File: src/rtl/wb_queue.sv
// wb_queue: writeback FIFO between the execute/memory stage and the register
// file. Results arrive over valid/ready, drain one per cycle onto a registered
// write port, and expose a pending-register mask for hazard detection.
// Optional feature macro: WB_BYPASS_EN builds the forwarding lookup
// (fwd_hit*/fwd_data*). Without it the forwarding outputs are tied to 0.
module wb_queue #(
  parameter int DEPTH = 2,
  parameter int DW    = 8,
  parameter int AW    = 3
) (
  input  logic                   clk,
  input  logic                   rst,
  input  logic                   in_valid,
  output logic                   in_ready,
  input  logic                   in_we,
  input  logic [AW-1:0]          in_reg,
  input  logic [DW-1:0]          in_data,
  input  logic                   flush,
  input  logic                   hold,
  output logic                   regwrite,
  output logic [AW-1:0]          write_reg,
  output logic [DW-1:0]          write_data,
  output logic [$clog2(DEPTH):0] count,
  output logic [2**AW-1:0]       pending,
  input  logic [AW-1:0]          q_reg1,
  input  logic [AW-1:0]          q_reg2,
  output logic                   fwd_hit1,
  output logic                   fwd_hit2,
  output logic [DW-1:0]          fwd_data1,
  output logic [DW-1:0]          fwd_data2
);

  localparam int PW = $clog2(DEPTH);
  localparam int CW = PW + 1;

  typedef struct packed {
    logic          we;
    logic [AW-1:0] rg;
    logic [DW-1:0] data;
  } entry_t;

  entry_t          mem [DEPTH];
  logic [PW-1:0]   head_ptr;
  logic [PW-1:0]   tail_ptr;
  logic [DEPTH-1:0] entry_valid;
  logic            push;
  logic            pop;

  // Distance of a slot from the head, widened to compare against count.
  function automatic logic [CW-1:0] age_of(input logic [PW-1:0] idx,
                                           input logic [PW-1:0] head);
    logic [PW-1:0] d;
    d = idx - head;
    return {1'b0, d};
  endfunction

  // Full queue refuses input even if it pops this cycle: no pass-through.
  assign in_ready = !rst && !flush && (count != CW'(DEPTH));
  assign push     = in_valid && in_ready;
  assign pop      = (count != '0) && !hold && !flush;

  // Pointer and occupancy bookkeeping; flush and reset empty the queue.
  always_ff @(posedge clk) begin
    // NOTE: sequential state uses non-blocking assignments so every register
    // samples the pre-edge values, independent of statement order.
    if (rst || flush) begin
      head_ptr <= '0;
      tail_ptr <= '0;
      count    <= '0;
    end else begin
      if (push) tail_ptr <= tail_ptr + PW'(1);
      if (pop)  head_ptr <= head_ptr + PW'(1);
      case ({push, pop})
        2'b10:   count <= count + CW'(1);
        2'b01:   count <= count - CW'(1);
        default: count <= count;
      endcase
    end
  end

  // Entry storage written at the tail on an accepted push.
  always_ff @(posedge clk) begin
    // NOTE: the storage array has no reset; validity comes solely from
    // head/tail/count, so stale contents are never observed.
    if (push) mem[tail_ptr] <= '{we: in_we, rg: in_reg, data: in_data};
  end

  // Registered register-file write port, loaded from the popped head.
  always_ff @(posedge clk) begin
    if (rst) begin
      regwrite   <= 1'b0;
      write_reg  <= '0;
      write_data <= '0;
    end else if (pop) begin
      regwrite   <= mem[head_ptr].we;
      write_reg  <= mem[head_ptr].rg;
      write_data <= mem[head_ptr].data;
    end else begin
      regwrite   <= 1'b0;
    end
  end

  // Slot validity and the pending mask over queued register-writing entries.
  always_comb begin
    // NOTE: every output of a combinational block gets a default first so no
    // path leaves it unassigned and no latch is inferred.
    entry_valid = '0;
    pending     = '0;
    for (int i = 0; i < DEPTH; i++) begin
      entry_valid[i] = age_of(PW'(i), head_ptr) < count;
      if (entry_valid[i] && mem[i].we) pending[mem[i].rg] = 1'b1;
    end
  end

`ifdef WB_BYPASS_EN
  // Forwarding lookup: walk oldest to youngest so the youngest match wins.
  always_comb begin
    fwd_hit1  = 1'b0;
    fwd_hit2  = 1'b0;
    fwd_data1 = '0;
    fwd_data2 = '0;
    for (int k = 0; k < DEPTH; k++) begin
      if (CW'(k) < count) begin
        if (mem[PW'(head_ptr + PW'(k))].we && mem[PW'(head_ptr + PW'(k))].rg == q_reg1) begin
          fwd_hit1  = 1'b1;
          fwd_data1 = mem[PW'(head_ptr + PW'(k))].data;
        end
        if (mem[PW'(head_ptr + PW'(k))].we && mem[PW'(head_ptr + PW'(k))].rg == q_reg2) begin
          fwd_hit2  = 1'b1;
          fwd_data2 = mem[PW'(head_ptr + PW'(k))].data;
        end
      end
    end
  end
`else
  // No bypass: consumers stall on pending alone.
  logic unused_fwd_lookup;
  assign unused_fwd_lookup = ^{q_reg1, q_reg2};
  assign fwd_hit1  = 1'b0;
  assign fwd_hit2  = 1'b0;
  assign fwd_data1 = '0;
  assign fwd_data2 = '0;
`endif

endmodule
File: config.mk
export PLATFORM = ihp-sg13g2
export DESIGN_NAME = wb_queue
export DESIGN_NICKNAME = d
export VERILOG_FILES = /design/src/rtl/wb_queue.sv
export SDC_FILE = /design/constraint.sdc
export NUM_CORES = 1
export LEC_CHECK = 0
export BUFFER_PORTS_ARGS = -buffer_cell sg13g2_buf_2
export CAP_MARGIN = 30
export CORE_UTILIZATION = 40
export CTS_CLUSTER_DIAMETER = 100
export DETAILED_ROUTE_END_ITERATION = 8
export HOLD_SLACK_MARGIN = 0.12
export PLACE_DENSITY = 0.64
export SKIP_LAST_GASP = 1
export SLEW_MARGIN = 20
export SYNTH_ARGS = -nofsm -noshare
export SYNTH_HDL_FRONTEND = slang
export SYNTH_SLANG_ARGS = --single-unit
File: constraint.sdc
create_clock -name clk -period 3.2 [get_ports clk]
set_clock_uncertainty 0.15 [all_clocks]
set_input_delay 0 -clock clk [delete_from_list [all_inputs] [get_ports clk]]
set_output_delay 0 -clock clk [all_outputs]
set_load 0.02 [all_outputs]
==> results of run 1 <==
worst paths after layout:
path,startpoint,end,depth (start not counted)
worst max-delay path,rst,mem[0][8]$_DFFE_PP_,6
worst min-delay path,write_reg[2]$_SDFFE_PP0P_,write_reg[2]$_SDFFE_PP0P_,2
worst max register to register,count[0]$_SDFFE_PP0P_,mem[0][8]$_DFFE_PP_,4
worst min register to register,write_reg[2]$_SDFFE_PP0P_,write_reg[2]$_SDFFE_PP0P_,2
report_power, final:
group / switching, µW / internal (µW) / total (µW)
logic: 66.5 / 81.4 / 148
clock network: 120 / 110 / 230
registers: 38.0 / 778 / 816
area by class of cell:
| type | instances | area, µm² | area share |
|---|---|---|---|
| timing repair buffer | 69 | 743.9 | 0.1509 |
| multi-input combinational | 134 | 1564 | 0.3173 |
| sequential | 41 | 2009 | 0.4074 |
| tie | 59 | 428.2 | 0.08686 |
| clock inverter | 7 | 38.10 | 0.007729 |
| inverter | 3 | 16.33 | 0.003312 |
| clock buffer | 9 | 130.6 | 0.02650 |
metrics by stage:
stage / instance area [µm²] / setup WS, ns / utilization
4_1_cts: 4930 / 1.517 / 0.5354
5_1_grt: 4930 / 1.415 / 0.5354
2_1_floorplan: 4267 / 2.006 / -
3_3_place_gp: 4451 / 1.604 / 0.4834
6_report: 4930 / 1.524 / 0.5354
3_5_place_dp: 4451 / 1.618 / 0.4834
logic make-up (layout without fill, tap and decap cells):
kind of cell / Yosys count / count (layout) / synth area share
AND/OR/NAND/NOR: 67 / 67 / 0.1596
multiplexers: 36 / 36 / 0.1695
other: 2 / 59 / 0.003766
flip-flops: 41 / 41 / 0.5212
buffers and inverters: 33 / 88 / 0.06921
AO/OA/AOI/OAI: 31 / 31 / 0.07674
metal layers:
metal	wire length [µm]	share of wire
Metal3	3148	0.44
Metal4	11	0.0015
Metal5	0	0
Metal2	4060	0.56
cell usage in the layout, fill, tap and decap left out, drive strengths merged:
cell type | synthesis | layout
nand3b | 1 | 1
a21o | 4 | 4
mux2 | 36 | 36
inv | 3 | 10
o21ai | 9 | 9
nor4 | 1 | 1
dlygate4sd3 | 0 | 19
nand2b | 4 | 4
dfrbpq | 41 | 41
and2 | 1 | 1
nor2b | 7 | 7
nand4 | 8 | 8
buf | 30 | 59
nand3 | 10 | 10
nor2 | 5 | 5
tiehi | 1 | 41
nand2 | 5 | 5
nor3 | 22 | 22
tielo | 1 | 18
or2 | 3 | 3
a21oi | 18 | 18
critical path: stages:
cell and delay, ns:
dlygate4sd3_1 0.36, buf_2 0.11, nor2_1 0.13, nand4_1 0.57, buf_1 0.29, mux2_1 0.18
repair_timing:
item,in CTS,in global routing
setup buffers,0,0
hold endpoints to repair,41,0
hold buffers,19,0
endpoints found under the setup margin,0,0
==> metrics.csv, run 1 <==
metric;value;unit
post_synth.cell_area_avg;18.35;µm²
drt_pass1_iterations;4;
antenna_cells;0;
worstPathMaxFanout;7;
ant_nets;0;
grt_pass1_wl;11390;µm
tapCellCount;0;
cts-buffers-inserted;9;
antenna_found_initial;0;
rrSetupSlack;1.59;ns
gr-total-overflow;0;
finalSetupViolations;0;
drv_fanout;0;
first_global_vias;1823;
hold_path_class;reg -> reg;
min_period;1.676;ns
synth.distinct_cells;24;
syn2layout_area_growth;27.92;%
totalPowerFinal;1194;µW
cts_resized;0;
yosysMostFrequentCell;dfrbpq_1;
start_kind;input port;
cts_sinks;41;
die_width;133.2;µm
fillCellCount;514;
place.gp.congestion;0.4783;
worstPathRequired;3.16;ns
cp-end-kind;flip-flop;
use_metal4;0;
drtIter0Drc;75;
vias;1664;
slew_viol_final;0;
gr-usage-metal2;0.1456;
yosys_warnings;1;
crit_arrival;1.64;ns
p_leak;0.2944;µW
synth_flop_cell;dfrbpq_1;
dp_hpwl;5459;µm
drt-total-wl;7221;µm
hold_viol;0;
maxCapViolCount;0;
dp.cells;287;
crit_type;in -> reg;
fp.coreArea;0.009208;mm²
relSlewSlack;0.7447;
routed_via_density;5.168;
clk_pin_slew_worst_paths;0.04;ns
initial_core_util;0.4185;
port_buffers;39;
grt_max_degree;9;
max_freq;596.7;MHz
clockBufferDepth;2;
die-area;0.01773;mm²
rsz0062_at_grt;no;
hold_slack;0.1433;ns
clk_latency;0.23;ns
nNetsFinal;340;
io_pins;64;
clockRootBuffer;buf_4;
synth_area;0.003854;mm²
fin_crit_sh;0.5237;
grt_busiest_layer;Metal2;
synth_area_leader_cell;dfrbpq_1;
drive_gt1_frac;0.1522;
wire_per_inst;22.43;µm
drcViolationCount;0;
synth_top_area_frac;0.5212;
status;complete, no violations;
power_density;242.2;mW/mm²
core.rowCount;25;
tightest_slew;0.6402;ns
die-height;133.2;µm
globalRouteTotalUtil;0.05855;
ys_seq_elements;41;
irDropWorstVdd;0.001197;V
yosys-top-cells-area;dfrbpq_1 (52%), mux2_1 (17%), nor3_1 (5.2%);
seq_area_frac_synth;0.5212;
synth_commonest_cells;dfrbpq_1 (41), mux2_1 (36), buf_1 (26), nor3_1 (22), a21oi_1 (18);
largest_reg_flops;24;
synth_cells;210;
use_metal3;0.09455;
finalSetupTns;0;ns
htree_levels;3;
cts_tree;done;
stdcell_count;322;
Power figures use the tool's default switching activity.
==> run 2: changes to the inputs <==
Clock period 3.2 ns to 1.55 ns, I/O delays scaled along.
==> run 2 against run 1 <==
Effect of this change:
- non-clock buffer count shrank 2
- worst hold slack gained 0.0026 ns
- utilization shrank 0.43 points
- worst setup slack lost 1.2 ns
- routed wire length increased by 3.3%
- clock power rose by 110%
- register-to-register slack got worse by 1.3 ns
- first-iteration DRC count shrank 31%
- via count grew 0.12%
- critical endpoint is now mem[1][8]$_DFFE_PP_
==> metrics.csv, run 2 (synthesized netlist as in run 1, its figures left out) <==
metric;value;unit;change
antenna_cells;0;;unchanged
worstPathRequired;1.51;ns;-1.65 ns
place_area;0.004460;mm²;+0.20%
routed_via_density;5.206;;+0.75%
drive_gt1_frac;0.1563;;+0.004076
ant_nets;0;;unchanged
finalSetupViolations;0;;unchanged
totalPowerFinal;2469;µW;+110%
drt_pass1_iterations;4;;unchanged
largest_reg_flops;24;;unchanged
drtIter0Drc;52;;-31%
relSlewSlack;0.8449;;+0.1002
die-height;133.2;µm;unchanged
dp_hpwl;5706;µm;+4.5%
crit_arrival;1.22;ns;-0.42 ns
syn2layout_area_growth;26.88;%;
layout_common_cells;dfrbpq_1 (41), tiehi (41), buf_2 (40);;
cts_resized;0;;unchanged
die_width;133.2;µm;unchanged
initial_core_util;0.4185;;unchanged
cts_sinks;41;;unchanged
drv_fanout;0;;unchanged
grt_max_degree;9;;unchanged
clockPowerShare;0.194;;about the same
irDropWorstVdd;0.003754;V;+210%
cts_tree;done;;
p_comb_frac;0.123;;about the same
p_seq_frac;0.683;;about the same
ctsHoldBuffers;16;;-3
place.gp.congestion;0.4790;;+0.15%
fp.coreArea;0.009208;mm²;unchanged
slew_viol_final;0;;unchanged
hold_path_class;reg -> reg;;
max_freq;794.5;MHz;
nNetsFinal;338;;-0.59%
first_global_vias;1778;;-2.5%
tightest_slew;0.3889;ns;-0.2513 ns
cts-buffers-inserted;9;;unchanged
crit_type;in -> reg;;
drcViolationCount;0;;unchanged
maxCapViolCount;0;;unchanged
gr-total-overflow;0;;unchanged
wire_per_inst;23.32;µm;+4.0%
worstPathMaxFanout;8;;+1
postLayoutCellArea;0.004890;mm²;-0.81%
die-area;0.01773;mm²;unchanged
swShare;0.1904;;+0.002331
io_pins;64;;unchanged
clockBufferDepth;2;;unchanged
cts_setup_buffers;0;;unchanged
grt_pass1_wl;11680;µm;+2.5%
globalRouteTotalUtil;0.06051;;+0.001956
rsz0062_at_grt;no;;
drt-total-wl;7461;µm;+3.3%
htree_levels;3;;unchanged
start_kind;input port;;
antenna_found_initial;0;;unchanged
tapCellCount;0;;unchanged
p_sw;470.1;µW;+110%
p_int;1998;µW;+110%
power_density;504.9;mW/mm²;+110%
clockRootBuffer;buf_4;;
port_buffers;39;;unchanged
fin_crit_sh;0.8120;;
finalSetupTns;0;ns;unchanged
clk_latency;0.23;ns;about the same
vias;1666;;+0.12%
core.rowCount;25;;unchanged
status;complete, no violations;;
p_leak;0.2918;µW;-0.90%
cp-end-kind;flip-flop;;
hold_viol;0;;unchanged
min_period;1.259;ns;
clk_pin_slew_worst_paths;0.04;ns;about the same
[run 2: power by group through the flow]
| stage | combinational, µW | clock (µW) | sequential, µW |
|---|---|---|---|
| 5_1_grt | 332 | 540 | 1700 |
| 2_1_floorplan | 221 | 0 | 1680 |
| 6_report | 303 | 480 | 1690 |
| 3_5_place_dp | 273 | 0 | 1710 |
| 3_3_place_gp | 266 | 0 | 1700 |
| 4_1_cts | 300 | 494 | 1690 |
[run 2: metrics by stage]
stage	worst slack [ns]	cells	hold WS (ns)	util
6_report	0.2914	320	0.1459	0.5310
4_1_cts	0.2983	320	0.1492	0.5310
2_1_floorplan	0.3562	267	-0.09128	-
5_1_grt	0.2022	320	0.1659	0.5310
3_3_place_gp	0.3662	288	0.05101	0.4843
3_5_place_dp	0.3356	288	0.05396	0.4843
[run 2: cell type report]
class                   instances  area [µm²]
tie cells                      59       428.2
inverters                       3       16.33
fillers                       534        4318
flip-flops and latches         41        2009
repair buffers                 67       704.0
clock inverters                 7       38.10
clock buffers                   9       130.6
multi-input cells             134        1564
[run 2: worst max-delay path, cell delays in order]
cell	delay, ns
dlygate4sd3_1	0.36
buf_2	0.13
nor2_1	0.13
nand4_1	0.20
buf_1	0.22
mux2_1	0.18
[run 2: path summary, 6_finish.rpt]
path | start | slack, ns | endpoint | cells past startpoint
setup / recovery | rst | 0.29 | mem[1][8]$_DFFE_PP_ | 6
hold / removal | write_data[1]$_SDFFE_PP0P_ | 0.15 | write_data[1]$_SDFFE_PP0P_ | 2
setup reg to reg | count[0]$_SDFFE_PP0P_ | 0.33 | mem[1][8]$_DFFE_PP_ | 4
hold reg to reg | write_data[1]$_SDFFE_PP0P_ | 0.15 | write_data[1]$_SDFFE_PP0P_ | 2
[run 2: per-layer routing]
metal	up-vias	global-route usage	part of all wire	routed length [µm]
Metal1	916	-	-	-
Metal2	725	0.1626	0.58	4296
Metal3	25	0.08851	0.41	3042
Metal4	0	0	0.016	122
Metal5	-	0	0	0
==> run 3: changes to the inputs <==
Settings changed: PLACE_DENSITY 0.64 to 0.66.
Clock period 1.55 ns to 1.05 ns, I/O delays scaled along.
==> run 3 against run 2 <==
Effect of this change:
- the flow now finishes with violations (negative setup slack)
- first-iteration DRC count rose by 120%
- critical path depth decreased by 2
- sequential power is 48% higher
- global-route usage decreased by 0.063 points
- clock-buffer cell count unchanged
- non-clock buffer count up 19
- routed wire length grew 0.63%
- flip-flop and latch count unchanged
- combinational power increased by 73%
- register-to-register slack lost 0.32 ns
- critical endpoint is now pending[3]
==> metrics.csv, run 3 (synthesized netlist as in run 1, its figures left out) <==
metric;value;unit;change
status;complete, but fails checks;;
violations;negative setup slack;;
swShare;0.1877;;-0.002663
p_leak;0.2795;µW;-4.2%
routed_via_density;5.071;;-2.6%
slew_viol_final;0;;unchanged
tightest_slew;0.1767;ns;-0.2122 ns
syn2layout_area_growth;36.06;%;
antenna_cells;0;;unchanged
worstPathMaxFanout;8;;unchanged
io_pins;64;;unchanged
place.gp.congestion;0.4705;;-1.8%
p_comb_frac;0.141;;+0.018
irDropWorstVdd;0.008727;V;+130%
dp_hpwl;5542;µm;-2.9%
p_sw;699.3;µW;+49%
start_kind;flip-flop;;
rrSetupSlack;0.01;ns;-0.32 ns
largest_reg_flops;24;;unchanged
crit_arrival;0.92;ns;-0.30 ns
gr-total-overflow;0;;unchanged
clockBufferDepth;2;;unchanged
cts_tree;done;;
htree_levels;3;;unchanged
hold_viol;0;;unchanged
path_buf_inv;1;;-2
port_buffers;39;;unchanged
hold_path_class;in -> reg;;
p_int;3025;µW;+51%
wire_per_inst;22.15;µm;-5.0%
crit_family;compound AO/OA/AOI/OAI gates;;
p_seq_frac;0.671;;-0.012
globalRouteTotalUtil;0.05988;;-0.0006327
cpMaxStageDelayCell;dfrbpq_2;;
max_stage_delay;0.21;ns;-0.15 ns
rsz0062_at_grt;yes;;
die-height;133.2;µm;unchanged
die_width;133.2;µm;unchanged
worstPathRequired;0.90;ns;-0.61 ns
antenna_found_initial;0;;unchanged
relSlewSlack;0.9295;;+0.08461
grt_pass1_wl;11560;µm;-1.0%
clockPowerShare;0.188;;-0.006
ant_nets;0;;unchanged
clk_pin_slew_worst_paths;0.05;ns;about the same
clockRootBuffer;buf_4;;
post-route-util;0.5695;;+0.03842
core.rowCount;25;;unchanged
final_common_cell;buf_2;;
cp_cell_sequence;a21o_2 -> nand4_1 -> o21ai_1 -> buf_2;;
fp.coreArea;0.009208;mm²;unchanged
cts-buffers-inserted;9;;unchanged
vias;1719;;+3.2%
drt-total-wl;7508;µm;+0.63%
ctsHoldBuffers;21;;+5
finalWorstSetupSlack;-0.01522;ns;-0.3066 ns
layout_common_cells;buf_2 (45), tiehi (41), mux2_1 (36);;
fillCellCount;499;;-6.6%
clk_latency;0.23;ns;about the same
grt_max_degree;9;;unchanged
power_density;710.4;mW/mm²;+41%
drv_fanout;0;;unchanged
tapCellCount;0;;unchanged
drtIter0Drc;114;;+120%
crit_type;reg -> out;;
drcViolationCount;0;;unchanged
finalSetupViolations;4;;+4
reg2reg_from;count[0]$_SDFFE_PP0P_;;
drive_gt1_frac;0.2389;;+0.08269
initial_core_util;0.4185;;unchanged
cp-end-kind;primary output;;
pre_cts_slack;-0.01239;ns;-0.3480 ns
first_global_vias;1838;;+3.4%
cts_sinks;41;;unchanged
min_period;1.065;ns;
nNetsFinal;357;;+5.6%
max_freq;938.8;MHz;
crit_path_start;count[0]$_SDFFE_PP0P_;;
die-area;0.01773;mm²;unchanged
fin_crit_sh;1.014;;
drt_pass1_iterations;4;;unchanged
maxCapViolCount;0;;unchanged
hold_start;rst;;
## run 3: changes by cell type in the layout (fill, tap and decap cells not counted), moves of 3 or more
| cell | change |
|---|---|
| buf_4 | +5 |
| nor2b_1 | -4 |
| dlygate4sd3_1 | +5 |
| dfrbpq_2 | +11 |
| buf_8 | +3 |
| buf_2 | +5 |
| nor2b_2 | +4 |
| dfrbpq_1 | -11 |
## run 3: layout make-up
class | count | area, µm² | share of cell area
sequential | 41 | 2029 | 0.3869
clock buffer | 9 | 130.6 | 0.02491
tie | 59 | 428.2 | 0.08166
timing repair buffer | 86 | 1020 | 0.1945
clock inverter | 7 | 38.10 | 0.007266
inverter | 3 | 16.33 | 0.003114
multi-input combinational | 134 | 1582 | 0.3017
## run 3: metal layers
metal / wire (µm) / up-vias / global-route usage
Metal1: - / 955 / -
Metal2: 4230 / 745 / 0.1499
Metal3: 3197 / 19 / 0.09596
Metal4: 81 / 0 / 0
Metal5: 0 / - / 0
## run 3: power groups by stage
| stage | registers, µW | logic [µW] | clock network (µW) |
|---|---|---|---|
| 2_1_floorplan | 2480 | 327 | 0 |
| 3_3_place_gp | 2510 | 415 | 0 |
| 3_5_place_dp | 2520 | 422 | 0 |
| 4_1_cts | 2500 | 501 | 721 |
| 5_1_grt | 2520 | 573 | 787 |
| 6_report | 2500 | 524 | 701 |
## run 3: timing repair
| item | CTS | global route |
|---|---|---|
| endpoints found under the setup margin | 20 | 40 |
| resized for setup | 14 | 12 |
| endpoints found under the hold margin | 41 | 2 |
| pin swaps | 4 | 3 |
| setup buffers | 3 | 3 |
## run 3: worst paths after layout
kind,end,depth (start not counted)
max,pending[3],4
max reg2reg,mem[1][2]$_DFFE_PP_,4
min,mem[0][11]$_DFFE_PP_,5
min reg2reg,write_reg[1]$_SDFFE_PP0P_,2
## run 3: per-stage QoR
stage / power (µW) / instances / hold slack, ns / instance area [µm²] / setup TNS [ns]
after floorplan: 2810 / 267 / -0.09128 / 4271 / -1.752
after global placement: 2928 / 296 / 0.04943 / 4583 / 0
after detailed placement: 2939 / 296 / 0.05056 / 4583 / -0.05214
after CTS: 3720 / 336 / 0.04796 / 5158 / -0.2765
after global routing: 3880 / 339 / 0.07188 / 5244 / -0.8961
final: 3725 / 339 / 0.07103 / 5244 / -0.04235
## run 3: tightest hold or removal path, stage by stage
cell     delay (ns)
buf_2          0.06
nor2_1         0.06
nand4_1        0.07
buf_4          0.11
mux2_1         0.12
